==> src/rtl/vram_pkg.sv <==
// Shared VRAM definitions: bus widths, arbiter state encoding and the
// screen/row/column to SRAM address map used by the writer and display scanner.
package vram_pkg;

  localparam int BW_ADDR = 18;
  localparam int BW_DATA = 15;

  typedef enum logic [2:0] {
    ST_IDLE      = 3'd0,
    ST_RD_ADDR   = 3'd1,
    ST_RD_SAMPLE = 3'd2,
    ST_WR_SETUP  = 3'd3,
    ST_WR_STROBE = 3'd4,
    ST_WR_HOLD   = 3'd5
  } arb_state_e;

  function automatic logic [BW_ADDR-1:0] map_xy(input logic screen,
                                                input logic [6:0] y,
                                                input logic [8:0] x);
    return {1'b0, screen, y, x};
  endfunction

endpackage

==> src/rtl/vram_sram_arbiter.sv <==
// Arbitrates the asynchronous VRAM SRAM between the LCD burst reader (priority)
// and the pixel writer, and sequences nOE/nWE/address/data-enable for the pad.
module vram_sram_arbiter
  import vram_pkg::*;
#(
  parameter int RD_BURST = 320
) (
  input  logic               Clock,
  input  logic               Reset,
  input  logic               RdReq,
  input  logic [BW_ADDR-1:0] RdAddr,
  output logic               RdBusy,
  output logic               RdValid,
  output logic [BW_DATA-1:0] RdData,
  input  logic               WrReq,
  input  logic               WrScreen,
  input  logic [8:0]         WrX,
  input  logic [6:0]         WrY,
  input  logic [BW_DATA-1:0] WrData,
  output logic               WrAck,
  output logic               nWE,
  output logic               nOE,
  output logic [BW_ADDR-1:0] SRAMAddr,
  output logic [BW_DATA-1:0] SRAMDout,
  output logic               SRAMDoe,
  input  logic [BW_DATA-1:0] SRAMDin
);

  localparam int CW = (RD_BURST > 1) ? $clog2(RD_BURST) : 1;
  localparam logic [CW-1:0] LAST_WORD = CW'(RD_BURST - 1);

  arb_state_e         state_q, state_d;
  logic [BW_ADDR-1:0] addr_q, addr_d;
  logic [BW_DATA-1:0] dout_q, dout_d;
  logic [BW_DATA-1:0] rd_data_q, rd_data_d;
  logic [CW-1:0]      cnt_q, cnt_d;
  logic               rd_valid_q, rd_valid_d;
  logic               rd_busy_q, rd_busy_d;
  logic               wr_ack_q, wr_ack_d;
  logic               nwe_q, nwe_d;
  logic               noe_q, noe_d;
  logic               doe_q, doe_d;

  always_comb begin
    state_d    = state_q;
    addr_d     = addr_q;
    dout_d     = dout_q;
    cnt_d      = cnt_q;
    rd_data_d  = rd_data_q;
    rd_valid_d = 1'b0;
    case (state_q)
      ST_IDLE: begin
        if (RdReq) begin
          state_d = ST_RD_ADDR;
          addr_d  = RdAddr;
          cnt_d   = '0;
        end else if (WrReq) begin
          state_d = ST_WR_SETUP;
          addr_d  = map_xy(WrScreen, WrY, WrX);
          dout_d  = WrData;
        end
      end
      ST_RD_ADDR:   state_d = ST_RD_SAMPLE;
      ST_RD_SAMPLE: begin
        rd_data_d  = SRAMDin;
        rd_valid_d = 1'b1;
        if (cnt_q == LAST_WORD) begin
          state_d = ST_IDLE;
        end else begin
          state_d = ST_RD_ADDR;
          addr_d  = addr_q + BW_ADDR'(1);
          cnt_d   = cnt_q + CW'(1);
        end
      end
      ST_WR_SETUP:  state_d = ST_WR_STROBE;
      ST_WR_STROBE: state_d = ST_WR_HOLD;
      ST_WR_HOLD:   state_d = ST_IDLE;
      default:      state_d = ST_IDLE;
    endcase

    // Strobes are decoded from the next state so the pad sees flop outputs.
    rd_busy_d = (state_d == ST_RD_ADDR) || (state_d == ST_RD_SAMPLE);
    noe_d     = !rd_busy_d;
    nwe_d     = (state_d != ST_WR_STROBE);
    doe_d     = (state_d == ST_WR_SETUP) || (state_d == ST_WR_STROBE) ||
                (state_d == ST_WR_HOLD);
    wr_ack_d  = (state_d == ST_WR_HOLD);
  end

  always_ff @(posedge Clock or posedge Reset) begin
    if (Reset) begin
      state_q    <= ST_IDLE;
      addr_q     <= '0;
      dout_q     <= '0;
      cnt_q      <= '0;
      rd_data_q  <= '0;
      rd_valid_q <= 1'b0;
      rd_busy_q  <= 1'b0;
      wr_ack_q   <= 1'b0;
      nwe_q      <= 1'b1;
      noe_q      <= 1'b1;
      doe_q      <= 1'b0;
    end else begin
      state_q    <= state_d;
      addr_q     <= addr_d;
      dout_q     <= dout_d;
      cnt_q      <= cnt_d;
      rd_data_q  <= rd_data_d;
      rd_valid_q <= rd_valid_d;
      rd_busy_q  <= rd_busy_d;
      wr_ack_q   <= wr_ack_d;
      nwe_q      <= nwe_d;
      noe_q      <= noe_d;
      doe_q      <= doe_d;
    end
  end

  assign RdBusy   = rd_busy_q;
  assign RdValid  = rd_valid_q;
  assign RdData   = rd_data_q;
  assign WrAck    = wr_ack_q;
  assign nWE      = nwe_q;
  assign nOE      = noe_q;
  assign SRAMAddr = addr_q;
  assign SRAMDout = dout_q;
  assign SRAMDoe  = doe_q;

endmodule

==> config.mk <==
export PLATFORM = asap7
export DESIGN_NAME = vram_sram_arbiter
export DESIGN_NICKNAME = d
export VERILOG_FILES = /design/src/rtl/vram_pkg.sv /design/src/rtl/vram_sram_arbiter.sv
export SDC_FILE = /design/constraint.sdc
export NUM_CORES = 1
export LEC_CHECK = 0
export BUFFER_PORTS_ARGS = -buffer_cell BUFx2_ASAP7_75t_R
export CORE_ASPECT_RATIO = 2
export CORE_UTILIZATION = 48
export CORNER = TC
export CTS_CLUSTER_SIZE = 16
export DETAILED_ROUTE_END_ITERATION = 8
export HOLD_SLACK_MARGIN = 2.0
export PLACE_DENSITY = 0.74
export SLEW_MARGIN = 25
export SYNTH_ARGS = -nofsm -noshare
export SYNTH_HDL_FRONTEND = slang
export SYNTH_SLANG_ARGS = --single-unit
==> constraint.sdc <==
# times in ps, capacitances in fF
create_clock -name Clock -period 680 [get_ports Clock]
set_input_delay 68 -clock Clock [delete_from_list [all_inputs] [get_ports Clock]]
set_output_delay 68 -clock Clock [all_outputs]
set_load 2 [all_outputs]
==> asap7_excerpts/config.mk <==
# Excerpt of asap7/config.mk
# The design's config.mk overrides what is set with ?=.
export DONT_USE_CELLS          = *x1p*_ASAP7* *xp*_ASAP7*
export DONT_USE_CELLS          += SDF* ICG*
export PLACE_DENSITY ?= 0.60
export MIN_ROUTING_LAYER       ?= M2
export MIN_CLK_ROUTING_LAYER   ?= M4
export MAX_ROUTING_LAYER       ?= M7
==> asap7_excerpts/tech.lef <==
# Excerpt of asap7/lef/asap7_tech_1x_201209.lef
LAYER M2
  TYPE ROUTING ;
  DIRECTION HORIZONTAL ;
  WIDTH 0.018 ;
  PITCH 0.045 0.036 ;
END M2
LAYER M3
  TYPE ROUTING ;
  DIRECTION VERTICAL ;
  PITCH 0.036 ;
  WIDTH 0.018 ;
END M3
LAYER M4
  TYPE ROUTING ;
  DIRECTION HORIZONTAL ;
  PITCH 0.048 ;
  WIDTH 0.024 ;
END M4
LAYER M5
  TYPE ROUTING ;
  DIRECTION VERTICAL ;
  PITCH 0.048 ;
  WIDTH 0.024 ;
END M5
LAYER M6
  TYPE ROUTING ;
  DIRECTION HORIZONTAL ;
  PITCH 0.064 ;
  WIDTH 0.032 ;
END M6
LAYER M7
  TYPE ROUTING ;
  DIRECTION VERTICAL ;
  PITCH 0.064 ;
  WIDTH 0.032 ;
  TYPE ROUTING ;
  DIRECTION VERTICAL ;
END M7
# Excerpt of asap7/lef/asap7sc7p5t_28_R_1x_220121a.lef
SITE asap7sc7p5t
  CLASS CORE ;
  SIZE 0.054 BY 0.270 ;
END asap7sc7p5t
==> asap7_excerpts/setRC.tcl <==
# Excerpt of asap7/setRC.tcl
# Resistance in kohm and capacitance in fF, per um of wire. Final timing uses extracted values instead.
set_layer_rc -layer M2 -resistance 4.62311E-02 -capacitance 1.84542E-01
set_layer_rc -layer M3 -resistance 3.63251E-02 -capacitance 1.53955E-01
set_layer_rc -layer M4 -resistance 2.03083E-02 -capacitance 1.89434E-01
set_layer_rc -layer M5 -resistance 1.93005E-02 -capacitance 1.71593E-01
set_layer_rc -layer M6 -resistance 1.18619E-02 -capacitance 1.76146E-01
set_layer_rc -layer M7 -resistance 1.25311E-02 -capacitance 1.47030E-01
set_wire_rc -signal -resistance 3.23151E-02 -capacitance 1.73323E-01
set_wire_rc -clock -resistance 5.13971E-02 -capacitance 1.44549E-01
==> asap7_excerpts/cells.lib <==
/* Parts of the Liberty data used for synthesis and timing (excerpt, values as in the source).
   Cells: for some kinds of gate, the type with the most instances after synthesis (run 1). Some
   cells of the worst setup path after synthesis (run 1) are included. Delay tables are given for
   some arcs of that path. All files have the units and conditions of the first. Other cells,
   attributes and tables are omitted. */
/* asap7/lib/NLDM/asap7sc7p5t_INVBUF_RVT_TT_nldm_220122.lib.gz */
library (asap7sc7p5t_INVBUF_RVT_TT_nldm_211120) {
  delay_model : table_lookup;
  capacitive_load_unit (1,ff);
  leakage_power_unit : "1pW";
  time_unit : "1ps";
  voltage_unit : "1V";
  nom_temperature : 25;
  nom_voltage : 0.7;
  operating_conditions (PVT_0P7V_25C) {
    process : 1;
    temperature : 25;
    voltage : 0.7;
  }
  cell (INVx1_ASAP7_75t_R) {
    area : 0.04374;
    leakage_power () {
      value : 51.1588;
    }
    pin (Y) {
      direction : output;
      function : "!A";
    }
    pin (A) {
      direction : input;
      capacitance : 0.619928;
    }
  }
}
/* asap7/lib/NLDM/asap7sc7p5t_OA_RVT_TT_nldm_211120.lib.gz */
library (asap7sc7p5t_OA_RVT_TT_nldm_211120) {
  cell (OA21x2_ASAP7_75t_R) {
    area : 0.10206;
    leakage_power () {
      value : 177.822;
    }
    pin (Y) {
      direction : output;
      function : "(A1 * B) + (A2 * B)";
    }
    pin (A1) {
      direction : input;
      capacitance : 0.554684;
    }
    pin (A2) {
      direction : input;
      capacitance : 0.584891;
    }
    pin (B) {
      direction : input;
      capacitance : 0.572654;
    }
  }
}
/* asap7/lib/NLDM/asap7sc7p5t_SEQ_RVT_TT_nldm_220123.lib */
library (asap7sc7p5t_SEQ_RVT_TT_nldm_220123) {
  lu_table_template (delay_template_7x7) {
    variable_1 : input_net_transition;
    variable_2 : total_output_net_capacitance;
  }
  cell (DFFASRHQNx1_ASAP7_75t_R) {
    area : 0.37908;
    leakage_power () {
      value : 288.555;
    }
    pin (QN) {
      direction : output;
      function : "IQN";
      timing () {
        related_pin : "CLK";
        timing_sense : non_unate;
        timing_type : rising_edge;
        cell_fall (delay_template_7x7) {
          index_1 ("5, 10, 20, 40, 80, 160, 320");
          index_2 ("0.72, 1.44, 2.88, 5.76, 11.52, 23.04, 46.08");
          values ( \
            "52.3163, 58.133, 67.2161, 80.6453, 102.26, 141.037, 216.121", \
            "54.0278, 59.8579, 68.9454, 82.3745, 103.994, 142.767, 217.848", \
            "57.3852, 63.2169, 72.3062, 85.7377, 107.359, 146.133, 221.215", \
            "63.0432, 68.8819, 77.9739, 91.4094, 113.046, 151.79, 226.828", \
            "71.2421, 77.1001, 86.1947, 99.6339, 121.274, 160.028, 235.072", \
            "82.509, 88.3227, 97.4044, 110.844, 132.466, 171.227, 246.26", \
            "97.6352, 103.419, 112.47, 125.896, 147.549, 186.348, 261.403" \
          );
        }
      }
    }
    pin (CLK) {
      direction : input;
      capacitance : 0.462899;
    }
    pin (D) {
      direction : input;
      capacitance : 0.561679;
    }
    pin (RESETN) {
      direction : input;
      capacitance : 0.73979;
    }
    pin (SETN) {
      direction : input;
      capacitance : 1.07945;
    }
    ff (IQN,IQNN) {
      clear : "!SETN";
      clocked_on : "CLK";
      next_state : "!D";
      preset : "!RESETN";
    }
  }
}
/* asap7/lib/NLDM/asap7sc7p5t_SIMPLE_RVT_TT_nldm_211120.lib.gz */
library (asap7sc7p5t_SIMPLE_RVT_TT_nldm_211120) {
  lu_table_template (delay_template_7x7_x1) {
    variable_1 : input_net_transition;
    variable_2 : total_output_net_capacitance;
  }
  cell (OR4x2_ASAP7_75t_R) {
    area : 0.11664;
    pin (Y) {
      direction : output;
      function : "(A) + (B) + (C) + (D)";
      timing () {
        related_pin : "A";
        timing_sense : positive_unate;
        timing_type : combinational;
        cell_fall (delay_template_7x7_x1) {
          index_1 ("5, 10, 20, 40, 80, 160, 320");
          index_2 ("1.44, 2.88, 5.76, 11.52, 23.04, 46.08, 92.16");
          values ( \
            "40.6412, 45.3534, 52.7577, 64.7591, 85.4132, 123.81, 198.918", \
            "41.4652, 46.1792, 53.568, 65.5786, 86.2407, 124.598, 199.762", \
            "43.6677, 48.3726, 55.7825, 67.7893, 88.4482, 126.842, 201.977", \
            "49.2472, 53.9506, 61.3299, 73.3455, 94.0217, 132.388, 207.513", \
            "59.99, 64.7534, 72.1486, 84.2366, 104.947, 143.307, 218.463", \
            "75.6782, 80.4956, 88.0862, 100.413, 121.545, 160.346, 235.445", \
            "98.5438, 103.906, 111.966, 124.549, 145.677, 184.431, 260.203" \
          );
        }
      }
    }
    pin (A) {
      direction : input;
      capacitance : 0.594252;
    }
    pin (B) {
      direction : input;
      capacitance : 0.551577;
    }
    pin (C) {
      direction : input;
      capacitance : 0.548324;
    }
    pin (D) {
      direction : input;
      capacitance : 0.565738;
    }
  }
}
# == After elaboration in Yosys (flattened, before gate mapping) ==
# Index checks and enable logic that the tools add are counted.
# totals
ff_bits,66
inputBits,69
elab_cells,49
# classes
add_sub_neg,2
eq_ne,14
muxes,12
bitwise_logic,1
n_reduce_logical,9
# op_table
operator,n
two-way mux 18 bit,3
one-hot mux 18 bit (2 select lines),1
adder 18 x 1 -> 18 bit (second input constant),1
two-way mux 9 bit,2
one-hot mux 9 bit (2 select lines),1
one-hot mux 3 bit (5 select lines),1
equality test 3 x 2 -> 1 bit (second input constant),4
adder 9 x 1 -> 9 bit (second input constant),1
equality test 3 bit (second input constant),3
equality test 9 bit (second input constant),1
AND reduction 3 bit,3
equality test 3 x 1 -> 1 bit (second input constant),2
two-way mux 3 bit,2
inequality test 3 bit (second input constant),2
inequality test 2 bit (second input constant),2
zero test 3 bit,1
logical OR 1 bit,3
two-way mux 1 bit,2
nonzero test 2 bit,1
zero test 1 bit,1
inverter 1 bit,1

# == Logic depth before layout (Yosys ltp) ==
# Gate-level depths: netlist (run 1).
# depth
ltp_word,6
ltp_mapped,8
mapped_depth_nobuf,6

# == Worst setup path before layout (run 1) ==
# No wires, ideal clock.
# synth_path
path_type,register to register
startpoint,register cnt_q[0]
endpoint,register cnt_q[7]
setup_time_ps,20.6
arrival_time_ps,290.1
required_ps,659.4
path_slack_ps,369.3
stages_incl_launch_ff,8
n_path_buf,2
period_less_slack_ps,310.7
path_cell_list,DFFASRHQNx1 BUFx6f OR4x2 OR5x1 OA211x2 BUFx6f AO21x1 NAND2x2
# synth_between
elab_chain_cells,3
word_cells_on_any_way,6
# synth_rtl
item,line,rtl
from (decl),vram_sram_arbiter.sv:36,"logic [CW-1:0] cnt_q, cnt_d;"
from (signal assigned),vram_sram_arbiter.sv:107,cnt_q <= cnt_d;
adder 9 x 1 -> 9 bit / equality test 9 bit (equally long branches),"vram_sram_arbiter.sv:72, vram_sram_arbiter.sv:67",
two-way mux 9 bit / inequality test 2 bit (equally long branches),--,
one-hot mux 9 bit (2 select lines) / AND reduction 3 bit (equally long branches),--,
# Parallel ways exist; a longest one is shown, timed or not. The select of a mux whose other input is x is not followed.
# A chain may end at the register's enable or synchronous reset.

# == Worst setup path after layout (run 1) ==
# layout_path
startpoint,register state_q[1]
endpoint,register addr_q[2] (netlist: SRAMAddr[2])
# layout_between
elab_chain_cells,3
word_cells_on_any_way,7
# layout_rtl
item,line,rtl
from (decl),vram_sram_arbiter.sv:32,"arb_state_e state_q, state_d;"
from (signal assigned),vram_sram_arbiter.sv:104,state_q <= state_d;
equality test 3 x 2 -> 1 bit / zero test 3 bit (equally long branches),vram_sram_arbiter.sv:51,case (state_q)
inequality test 2 bit (no source line) (tied with other cells),--,
AND reduction 3 bit (no source line),--,
to (signal assigned),vram_sram_arbiter.sv:105,addr_q <= addr_d;
to (decl),vram_sram_arbiter.sv:33,"logic [BW_ADDR-1:0] addr_q, addr_d;"
# Parallel ways exist; a longest one is shown, timed or not.

# == Cells and area after synthesis (run 1), for the excerpt's cell types ==
# synth_cell_usage
cell,n,total_area_um2
INVx1,74,3.237
DFFASRHQNx1,66,25.019
OA21x2,44,4.491
OR4x2,1,0.117
other types (25),217,20.908
total,402,53.771

# == Cell delays on the worst setup path before layout (run 1) ==
# No wires, ideal clock.
# synth_path_start
path_type,register to register
launch_clk_at_ps,0.0
# synth_path_arcs
cell,arc,edges,input_slew_ps,fanout,load_fF,arc_delay_ps
DFFASRHQNx1,CLK->QN,rise->fall,0.0,1,1.20,54.5
BUFx6f,A->Y,fall->fall,25.6,6,4.82,24.5
OR4x2,A->Y,fall->fall,10.6,7,5.03,51.8
OR5x1,D->Y,fall->fall,30.1,4,2.14,57.7
OA211x2,A2->Y,fall->fall,26.5,1,1.20,37.3
BUFx6f,A->Y,fall->fall,14.8,10,9.33,24.0
AO21x1,A1->Y,fall->fall,15.3,1,1.85,27.4
NAND2x2,A->Y,fall->rise,17.7,1,0.56,13.0
# synth_capture
arrival_time_ps,290.1
required_ps,659.4
path_slack_ps,369.3

==> impl_metrics.py, run 1 <==
metrics = {
    "outcome": {
        "outcome": "complete, no violations",
    },
    "finish": {
        "fin_cells": 695,
        "diodes": 0,
        "drive_gt1_share_pct": 37.6,
        "nets": 649,
        "fillers": 632,
        "syn2layout_area_growth_pct": 28.5,
    },
    "drt": {
        "dr.pass1.iters": 4,
        "drt-total-wl_um": 1190,
        "vias_per_cell": 6.13,
        "final_antenna_net_count": 0,
        "route.detailed.drc": 0,
        "routed-via-count": 4262,
        "drt_iter0_drc": 70,
        "wire_per_inst_um": 1.71,
    },
    "clock_tree": {
        "cts_tree": "built",
        "cts_setup_buffers": 0,
        "ctsHtreeMaxLevel": 3,
        "cts_made_buffers": 9,
        "cts_hold_buffers": 0,
        "cts.sinks": 66,
        "clkLatencyLatePin_ps": 64,
        "clockBufferDepth": 2,
        "postCtsResizedCells": 0,
        "clk_pin_slew_worst_paths_ps": 22,
        "cts-root-buf": "BUFx4",
    },
    "timing": {
        "post-route-period-util_pct": 65.7,
        "fin_tns_setup_ps": 0,
        "rsz0062_at_grt": "false",
        "drv_slew": 0,
        "max_freq_ghz": 2.24,
        "skew_ps": 4.80,
        "worstMarginPinSlew_ps": 185,
        "report.final.hold_viol_count": 0,
        "max_slew_margin_pct": 42.2,
        "fin_crit_ps": 447,
        "finalSetupViolCount": 0,
    },
    "placement": {
        "gp_congestion": 0.537,
        "dp_cells": 679,
        "io_buffers": 122,
        "dpl.hpwl_um": 900,
    },
    "synthesis": {
        "netlist_top_cells_area": "DFFASRHQNx1 (47%), OA21x2 (8.4%), AO21x1 (6.0%)",
        "async_flop_share_pct": 100,
        "yosysMostFrequentCell": "INVx1",
        "synth.yosys.warnings": 1,
        "synth-main-ff-cell": "DFFASRHQNx1",
        "synth.top_cell.area_share_pct": 46.5,
        "synth_common_cells": "INVx1 (74), DFFASRHQNx1 (66), OA21x2 (44)",
        "synth_top_area_cell": "DFFASRHQNx1",
        "netlist_instances": 402,
        "yosys_register_bits": 66,
        "synth_cell_type_count": 29,
        "yosysSeqAreaShare_pct": 46.5,
        "synth_area_um2": 53.8,
        "syn_avg_cell_area_um2": 0.134,
    },
    "global_route": {
        "gr-usage-m3_pct": 21.1,
        "grt_overflow": 0,
        "use_m2_pct": 16.8,
        "grt_pass1_vias": 4228,
        "grt_max_degree": 48,
        "track_usage_pct": 9.27,
        "use_m4_pct": 3.56,
        "grt_first_pass_wirelength_um": 1920,
        "grt_busiest_layer": "M3",
    },
    "setup_path": {
        "cp.arrival_ps": 489,
        "startpoint": "state_q[1]",
        "cp_slowest_cell": "DFFASRHQNx1",
        "path_common_cell": "OA21x2",
        "path_cells": "INVx1 -> NAND2x1 -> BUFx3 -> INVx2 -> OA21x2 -> OA21x2 -> AOI21x1",
        "critPathMaxStageDelay_ps": 126,
        "end_kind": "flip-flop",
        "start_kind": "flip-flop",
        "cp.required_ps": 722,
        "crit_path_end": "SRAMAddr[2]",
        "critPathKind": "reg2reg",
        "rr_endpoint": "SRAMAddr[2]",
        "regToRegSetupSlack_ps": 233,
        "reg2reg_from": "state_q[1]",
        "r2r_cells": 7,
        "crit_path_max_fanout": 47,
    },
    "pwr": {
        "power.share.sequential_pct": 36.7,
        "p_leak_nw": 45.5,
        "power.density_mw_per_mm2": 8850,
        "total_power_mw": 0.612,
        "clkPwrFrac_pct": 13.4,
        "internal_power_mw": 0.368,
        "p_sw_share_pct": 39.9,
        "peakVddDrop_mv": 2.20,
        "p_switching_mw": 0.244,
        "comb_power_share_pct": 49.8,
    },
    "floorplanning": {
        "die-width_um": 9.48,
        "die_area_um2": 161,
        "num_rows": 55,
        "initial_core_util_pct": 48.6,
        "fp.coreArea_um2": 111,
        "design.portCount": 123,
        "dieHeight_um": 17.0,
    },
    "min_path": {
        "hold_path.class": "in2reg",
    },
    "flow_run": {
        "maxCapViolations": 0,
    },
}
==> metrics by stage <==
stage / area [µm²] / utilization [%] / setup slack, ps / hold slack, ps
final: 69.1 / 62.4 / 233 / 26.3
after global routing: 69.1 / 62.4 / 213 / 22.1
after CTS: 69.1 / 62.4 / 235 / 24.9
after detailed placement: 67.4 / 60.9 / 235 / 61.2
after global placement: 67.0 / 60.5 / 212 / 60.7
after floorplan: 56.6 / - / 358 / 58.1
==> cells by family (layout without fill, tap and decap cells) <==
family	Yosys count	count (layout)	share of synthesized area, %
buf+inv	99	217	9.68
other cells	1	66	0.0813
compound gates	121	121	23.8
simple gates	114	114	19.7
xor+xnor	1	1	0.298
flops	66	66	46.5
==> how the worst min path moves through the flow <==
stage,startpoint,to,slack (ps),cells past startpoint
floorplan,SRAMAddr[16],SRAMAddr[16],58,1
global placement,SRAMAddr[16],SRAMAddr[16],61,1
detailed placement,SRAMAddr[16],SRAMAddr[16],61,1
CTS,WrData[3],SRAMDout[3],25,2
global route,WrData[1],SRAMDout[1],22,2
finish,WrData[1],SRAMDout[1],26,2
==> sequential cells by signal, summed over array words and instances, names as in the netlist <==
register and count:
RdValid 1, nOE 1, state_q 3, WrAck 1, RdData 15, SRAMDout 15, RdBusy 1, nWE 1
SRAMDoe 1, cnt_q 9, SRAMAddr 18
==> layer usage <==
| metal | share of wire, % | vias to the layer above | routed length (µm) |
|---|---|---|---|
| M1 | - | 1618 | - |
| M2 | 30 | 2299 | 361 |
| M3 | 54 | 275 | 637 |
| M4 | 11 | 70 | 127 |
| M5 | 5.2 | 0 | 62 |
| M6 | 0 | 0 | 0 |
| M7 | 0 | - | 0 |
==> power by group through the flow <==
stage / sequential, mW / combinational (mW) / clock, mW
final: 0.225 / 0.305 / 0.0822
after floorplan: 0.215 / 0.244 / 0
after detailed placement: 0.228 / 0.305 / 0
after global placement: 0.227 / 0.300 / 0
after CTS: 0.225 / 0.306 / 0.0827
after global routing: 0.228 / 0.320 / 0.0867
==> layout by cell type (no fill, tap or decap) <==
cell type	synthesis	layout
OR5x1	3	3
AO22x1	8	8
INVx4	0	1
OA211x2	6	6
BUFx8	0	1
AOI21x1	9	9
AO221x1	2	2
BUFx10	0	1
AOI22x1	4	4
XNOR2x2	1	1
BUFx6f	2	3
AND4x1	4	4
AO32x1	1	1
INVx1	74	72
OAI22x1	3	3
TIEHIx1	1	66
INVx5	0	1
OR4x1	7	7
DFFASRHQNx1	66	66
OR4x2	1	1
AO21x1	37	37
OAI21x1	7	7
BUFx3	0	2
NOR2x2	1	1
OR2x2	3	3
AND2x2	15	15
INVx2	0	2
OR3x1	31	31
NOR2x1	12	12
INVx3	0	1
AND5x1	1	1
BUFx4	0	9
NAND2x1	28	28
NAND2x2	4	4
OA21x2	44	44
AND3x1	4	4
BUFx2	23	124
==> layout make-up <==
cell class                 instances  area, µm²  area share (%)
sequential                        66       25.0            36.2
multi-input combinational        236       23.5            34.0
timing repair buffer             127       9.51            13.8
inverter                          74       3.27            4.73
tap                              110       3.21            4.64
tie                               66       2.89            4.18
clock buffer                      13       1.44            2.09
clock inverter                     3      0.262           0.380
==> worst max-delay path, delay by kind of cell (launching register included) <==
family | cells | cell delay [ps]
AOI/OAI and AO/OA | 3 | 83
buffers and inverters | 3 | 187
DFF | 1 | 126
and+or+nand+nor | 1 | 24
No activity file was read; power rests on OpenSTA's default activity.
==> run 2, diff against run 1 <==
--- a/config.mk
+++ b/config.mk
@@ -5,6 +5,7 @@
 export SDC_FILE = /design/constraint.sdc
 export NUM_CORES = 1
 export LEC_CHECK = 0
+export ABC_AREA = 1
 export BUFFER_PORTS_ARGS = -buffer_cell BUFx2_ASAP7_75t_R
 export CORE_ASPECT_RATIO = 2
 export CORE_UTILIZATION = 48
@@ -12,7 +13,7 @@
 export CTS_CLUSTER_SIZE = 16
 export DETAILED_ROUTE_END_ITERATION = 8
 export HOLD_SLACK_MARGIN = 2.0
-export PLACE_DENSITY = 0.74
+export PLACE_DENSITY = 0.76
 export SLEW_MARGIN = 25
 export SYNTH_ARGS = -nofsm -noshare
 export SYNTH_HDL_FRONTEND = slang
==> constraint.sdc (replaced) <==
# times in ps, capacitances in fF
create_clock -name Clock -period 370 [get_ports Clock]
set_input_delay 37 -clock Clock [delete_from_list [all_inputs] [get_ports Clock]]
set_output_delay 37 -clock Clock [all_outputs]
set_load 2 [all_outputs]
==> run 2 against run 1 <==
Register-to-register slack worse by 160 ps. Synthesized cell count grew 13%. Clock-buffer cell count decreased by 2. Routed wire length rose by 12%. Combinational power decreased by 83%. Sequential power shrank 30%. Critical path type unchanged. Power decreased by 41%. Critical endpoint is now SRAMAddr[17]. Sequential share of layout area shrank 3.4 points. Non-clock buffer count is 28 higher. First-iteration DRC count up 4.3%.
==> impl_metrics.py, run 2 <==
metrics = {
    "outcome": {
        "outcome": "complete, no violations",
    },
    "drt": {
        "routed-via-count": 4604,
        "drt_iter0_drc": 73,
        "wire_per_inst_um": 1.70,
        "dr.pass1.iters": 4,
        "vias_per_cell": 5.87,
        "route.detailed.drc": 0,
        "drt-total-wl_um": 1330,
        "final_antenna_net_count": 0,
    },
    "finish": {
        "drive_gt1_share_pct": 34.6,
        "nets": 734,
        "largest_reg_flops": 18,
        "final_common_cell": "BUFx2",
        "diodes": 0,
        "syn2layout_area_growth_pct": 31.1,
        "fin_cells": 784,
        "layout_common_cells": "BUFx2 (148), INVx1 (77), DFFASRHQNx1 (66), TIEHIx1 (66), NOR2x1 (50)",
        "fin_util_pct": 64.2,
    },
    "setup_path": {
        "cp_slowest_cell": "DFFASRHQNx1",
        "path_common_cell": "AOI21x1",
        "cp_top_family": "simple AND/OR/NAND/NOR gates",
        "end_kind": "flip-flop",
        "cp.arrival_ps": 343,
        "startpoint": "cnt_q[0]",
        "critPathMaxStageDelay_ps": 77,
        "path_cells": "NOR2x1 -> AND2x4 -> NAND3x1 -> AOI21x1 -> BUFx6f -> AND2x2 -> AOI21x1",
        "critPathKind": "reg2reg",
        "critPathBufInv": 1,
        "cp.required_ps": 416,
        "crit_path_max_fanout": 32,
        "reg2reg_from": "cnt_q[0]",
        "start_kind": "flip-flop",
    },
    "clock_tree": {
        "cts_made_buffers": 9,
        "cts_hold_buffers": 15,
        "cts-root-buf": "BUFx4",
        "postCtsResizedCells": 0,
        "clk_pin_slew_worst_paths_ps": 23,
        "cts_setup_buffers": 0,
        "cts_tree": "built",
        "clkLatencyLatePin_ps": 63,
        "cts.sinks": 66,
        "clockBufferDepth": 2,
        "ctsHtreeMaxLevel": 3,
    },
    "timing": {
        "rsz0062_at_grt": "false",
        "worstMarginPinSlew_ps": 188,
        "max_slew_margin_pct": 41.3,
        "fin_tns_setup_ps": 0,
        "fin_crit_ps": 297,
        "drv_slew": 0,
        "skew_ps": 3.97,
        "report.final.hold_viol_count": 0,
        "setup_ws_ps": 72.7,
        "post-route-period-util_pct": 80.3,
        "max_freq_ghz": 3.36,
        "finalSetupViolCount": 0,
    },
    "synthesis": {
        "synth_area_um2": 58.2,
        "synth_common_cells": "INVx1 (78), DFFASRHQNx1 (66), NOR2x1 (50)",
        "yosysSeqAreaShare_pct": 43.0,
        "yosys_register_bits": 66,
        "netlist_top_cells_area": "DFFASRHQNx1 (43%), NOR2x1 (7.5%), AO21x1 (7.2%)",
        "yosysMostFrequentCell": "INVx1",
        "synth.top_cell.area_share_pct": 43.0,
        "synth.yosys.warnings": 1,
        "syn_avg_cell_area_um2": 0.129,
        "netlist_instances": 453,
        "synth-main-ff-cell": "DFFASRHQNx1",
        "synth_cell_type_count": 29,
        "synth_top_area_cell": "DFFASRHQNx1",
        "async_flop_share_pct": 100,
    },
    "pwr": {
        "total_power_mw": 0.363,
        "power.density_mw_per_mm2": 4750,
        "p_leak_nw": 61.5,
        "peakVddDrop_mv": 1.56,
    },
    "placement": {
        "io_buffers": 122,
        "place_ws_ps": 74.7,
        "dp_cells": 742,
        "dpl.hpwl_um": 1050,
        "gp_congestion": 0.584,
    },
    "floorplanning": {
        "num_rows": 57,
        "die-width_um": 9.79,
        "initial_core_util_pct": 49.0,
        "dieHeight_um": 17.6,
        "die_area_um2": 172,
        "design.portCount": 123,
        "fp.coreArea_um2": 119,
    },
    "flow_run": {
        "maxCapViolations": 0,
    },
    "global_route": {
        "track_usage_pct": 9.62,
        "grt_overflow": 0,
        "grt_pass1_vias": 4627,
        "grt_first_pass_wirelength_um": 2100,
        "grt_max_degree": 46,
    },
    "min_path": {
        "hold_path.class": "in2async",
    },
}
run 2: worst paths after layout:
check / to / slack (ps) / cells past startpoint
max: SRAMAddr[17] / 73 / 7
min reg2reg: cnt_q[1] / 62 / 1
max in group asynchronous: RdData[7] / 246 / 3
min: SRAMDout[8] / 4 / 2
min in group Clock: RdData[11] / 5 / 3
max reg2reg: SRAMAddr[17] / 73 / 7
run 2: cells by family (layout without fill, tap and decap cells):
family | after synthesis | in the layout | share of synthesized area [%]
AOI/OAI and AO/OA | 114 | 114 | 20.5
xor gates and xnor gates | 7 | 7 | 1.93
buffers and inverters | 99 | 251 | 8.49
DFF | 66 | 66 | 43.0
other | 1 | 66 | 0.0751
and+or+nand+nor | 166 | 166 | 26.0
run 2: metrics by stage:
| stage | hold WS [ps] | cell area [µm²] |
|---|---|---|
| after global routing | 2.19 | 76.3 |
| after CTS | 2.88 | 75.5 |
| after floorplan | 44.9 | 61.1 |
| after detailed placement | 61.9 | 72.7 |
| after global placement | 61.5 | 72.7 |
| final | 3.89 | 76.3 |
run 2: area by class of cell:
cell class	instances	area [µm²]
clock buffers	11	1.33
clock inverters	5	0.423
fillers	660	42.5
inverters	80	3.54
multi-input cells	287	28.2
flip-flops and latches	66	25.0
well taps	114	3.32
tie cells	66	2.89
repair buffers	155	11.6
run 2: routing by layer:
metal,wire (µm),GRT usage (%),up-vias
M6,0,0,0
M2,384,16.3,2433
M4,117,3.60,90
M3,739,22.1,295
M7,0,0,-
M5,89,4.74,0
M1,-,-,1786
run 2: power by group:
part	leakage, nW	internal [mW]	switching [mW]
logic	47.5	0.0260	0.0257
registers	11.8	0.157	0.000782
clock network	2.17	0.0726	0.0807
total	61.5	0.255	0.107
==> run 3, diff against run 2 <==
--- a/config.mk
+++ b/config.mk
@@ -5,7 +5,7 @@
 export SDC_FILE = /design/constraint.sdc
 export NUM_CORES = 1
 export LEC_CHECK = 0
-export ABC_AREA = 1
+export ABC_AREA = 0
 export BUFFER_PORTS_ARGS = -buffer_cell BUFx2_ASAP7_75t_R
 export CORE_ASPECT_RATIO = 2
 export CORE_UTILIZATION = 48
@@ -13,7 +13,7 @@
 export CTS_CLUSTER_SIZE = 16
 export DETAILED_ROUTE_END_ITERATION = 8
 export HOLD_SLACK_MARGIN = 2.0
-export PLACE_DENSITY = 0.76
+export PLACE_DENSITY = 0.77
 export SLEW_MARGIN = 25
 export SYNTH_ARGS = -nofsm -noshare
 export SYNTH_HDL_FRONTEND = slang
==> constraint.sdc (replaced) <==
# times in ps, capacitances in fF
create_clock -name Clock -period 260 [get_ports Clock]
set_input_delay 26 -clock Clock [delete_from_list [all_inputs] [get_ports Clock]]
set_output_delay 26 -clock Clock [all_outputs]
set_load 2 [all_outputs]
==> run 3 against run 2 <==
The run now ends with negative setup slack unresolved. Routed wire length is 2.0% lower. Sequential cell count stayed put. Power grew to 4.8 times the previous value. Non-clock buffer count is 71 higher. Final cell count is 1.4% higher. Largest cell class is now registers. Highest routed layer unchanged.
==> impl_metrics.py, run 3 (synthesis gave the netlist of run 1 again) <==
metrics = {
    "outcome": {
        "outcome": "finished with violations",
        "violations": "negative setup slack",
    },
    "setup_path": {
        "critPathKind": "reg2reg",
        "r2r_cells": 5,
        "rr_endpoint": "cnt_q[4]",
        "start_kind": "flip-flop",
        "reg2reg_from": "cnt_q[3]",
        "cp.required_ps": 305,
        "cp.arrival_ps": 318,
        "end_kind": "flip-flop",
        "crit_path_max_fanout": 5,
        "regToRegSetupSlack_ps": -13,
    },
    "clock_tree": {
        "ctsHtreeMaxLevel": 3,
        "clk_pin_slew_worst_paths_ps": 21,
        "clkLatencyLatePin_ps": 63,
        "cts_tree": "built",
        "cts.sinks": 66,
        "cts_made_buffers": 9,
        "cts-root-buf": "BUFx4",
        "clockBufferDepth": 2,
    },
    "timing": {
        "report.final.hold_viol_count": 0,
        "max_slew_margin_pct": 69.3,
        "worstMarginPinSlew_ps": 98.3,
        "max_freq_ghz": 3.66,
        "skew_ps": 4.78,
        "fin_tns_setup_ps": -162,
        "setup_ws_ps": -12.9,
        "fin_crit_ps": 273,
        "rsz0062_at_grt": "true",
        "drv_slew": 0,
        "finalSetupViolCount": 23,
        "post-route-period-util_pct": 105,
    },
    "floorplanning": {
        "dieHeight_um": 17.0,
        "die_area_um2": 161,
        "initial_core_util_pct": 48.6,
        "die-width_um": 9.48,
        "design.portCount": 123,
        "fp.coreArea_um2": 111,
        "num_rows": 55,
    },
    "flow_run": {
        "maxCapViolations": 0,
    },
    "global_route": {
        "grt_pass1_vias": 4578,
        "grt_max_degree": 31,
        "grt_first_pass_wirelength_um": 2070,
        "grt_overflow": 0,
        "track_usage_pct": 10.1,
    },
    "pwr": {
        "power.density_mw_per_mm2": 22500,
        "p_leak_nw": 57.3,
        "total_power_mw": 1.76,
        "peakVddDrop_mv": 6.05,
    },
    "placement": {
        "dpl.hpwl_um": 973,
        "dp_cells": 722,
        "gp_congestion": 0.541,
        "io_buffers": 122,
    },
    "finish": {
        "diodes": 0,
        "nets": 749,
        "layout_common_cells": "BUFx2 (174), INVx1 (73), DFFASRHQNx1 (66), TIEHIx1 (66)",
        "largest_reg_flops": 18,
        "fin_cells": 795,
        "drive_gt1_share_pct": 47.3,
        "final_common_cell": "BUFx2",
        "fin_util_pct": 70.4,
        "syn2layout_area_growth_pct": 45.0,
    },
    "drt": {
        "drt-total-wl_um": 1300,
        "vias_per_cell": 6.02,
        "route.detailed.drc": 0,
        "drt_iter0_drc": 82,
        "wl_m2_um": 395,
        "wl_m4_um": 123,
        "routed-via-count": 4786,
        "dr.pass1.iters": 4,
        "wl_m3_um": 720,
        "final_antenna_net_count": 0,
        "wire_per_inst_um": 1.64,
    },
    "min_path": {
        "min_to": "RdData[14]",
        "hold_path.class": "in2reg",
        "worstHoldPathCells": 3,
        "worstHoldStart": "SRAMDin[14]",
    },
}
[run 3: cell types whose count changed in the layout (fill, tap and decap cells not counted), sizes merged, moves of 12 or more]
cell,before,now
AND2,34,15
AND3,22,4
AOI21,25,9
BUF,166,239
NAND2,44,32
NOR2,51,13
OA21,10,44
OAI21,21,7
OR3,3,31
[run 3: worst max-delay path by stage]
stage,from,endpoint,slack [ps],depth (start not counted)
global route,cnt_q[3],SRAMAddr[0],-18,7
finish,cnt_q[3],cnt_q[4],-13,5
CTS,cnt_q[3],cnt_q[4],-10,5
global placement,cnt_q[3],cnt_q[3],-20,5
detailed placement,cnt_q[3],cnt_q[3],-26,5
floorplan,cnt_q[0],cnt_q[7],-44,7
[run 3: routing by layer]
layer,part of all wire [%],GRT usage (%),up-vias
M1,-,-,1821
M2,30,18.2,2598
M3,55,23.1,301
M4,9.4,3.59,66
M5,4.9,4.02,0
M6,0,0,0
M7,0,0,-
[run 3: cell type report]
cell class / count / area [µm²]
sequential: 66 / 25.0
clock inverter: 3 / 0.248
tie: 66 / 2.89
clock buffer: 13 / 1.47
inverter: 74 / 3.25
timing repair buffer: 226 / 17.9
tap: 110 / 3.21
fill: 600 / 32.7
multi-input combinational: 237 / 24.0
[run 3: report_power, final]
part           internal [mW]  switching [mW]
Combinational          0.494           0.499
Clock                  0.107           0.108
Sequential             0.476          0.0714
Total                   1.08           0.679
[run 3: metrics by stage]
stage / setup slack (ps) / hold slack (ps) / area (µm²)
after global placement: -19.8 / 47.9 / 71.6
after detailed placement: -25.7 / 48.6 / 71.6
after global routing: -18.2 / 2.18 / 77.9
final: -12.9 / 5.72 / 77.9
after CTS: -10.0 / 2.02 / 76.6
after floorplan: -43.6 / 36.7 / 56.9
[run 3: repair_timing]
item,CTS,global route
hold endpoints to repair,38,15
resized for setup,4,2
setup buffers,4,2
gates cloned,1,0
pin swaps,3,7
setup endpoints to repair,26,41
hold buffers,35,15
[run 3: critical path, stage by stage (launching register included)]
cell and delay, ps:
DFFASRHQNx1 65, OR4x2 51, OR5x1 50, OA211x2 45
AO21x1 31, NAND2x2 14
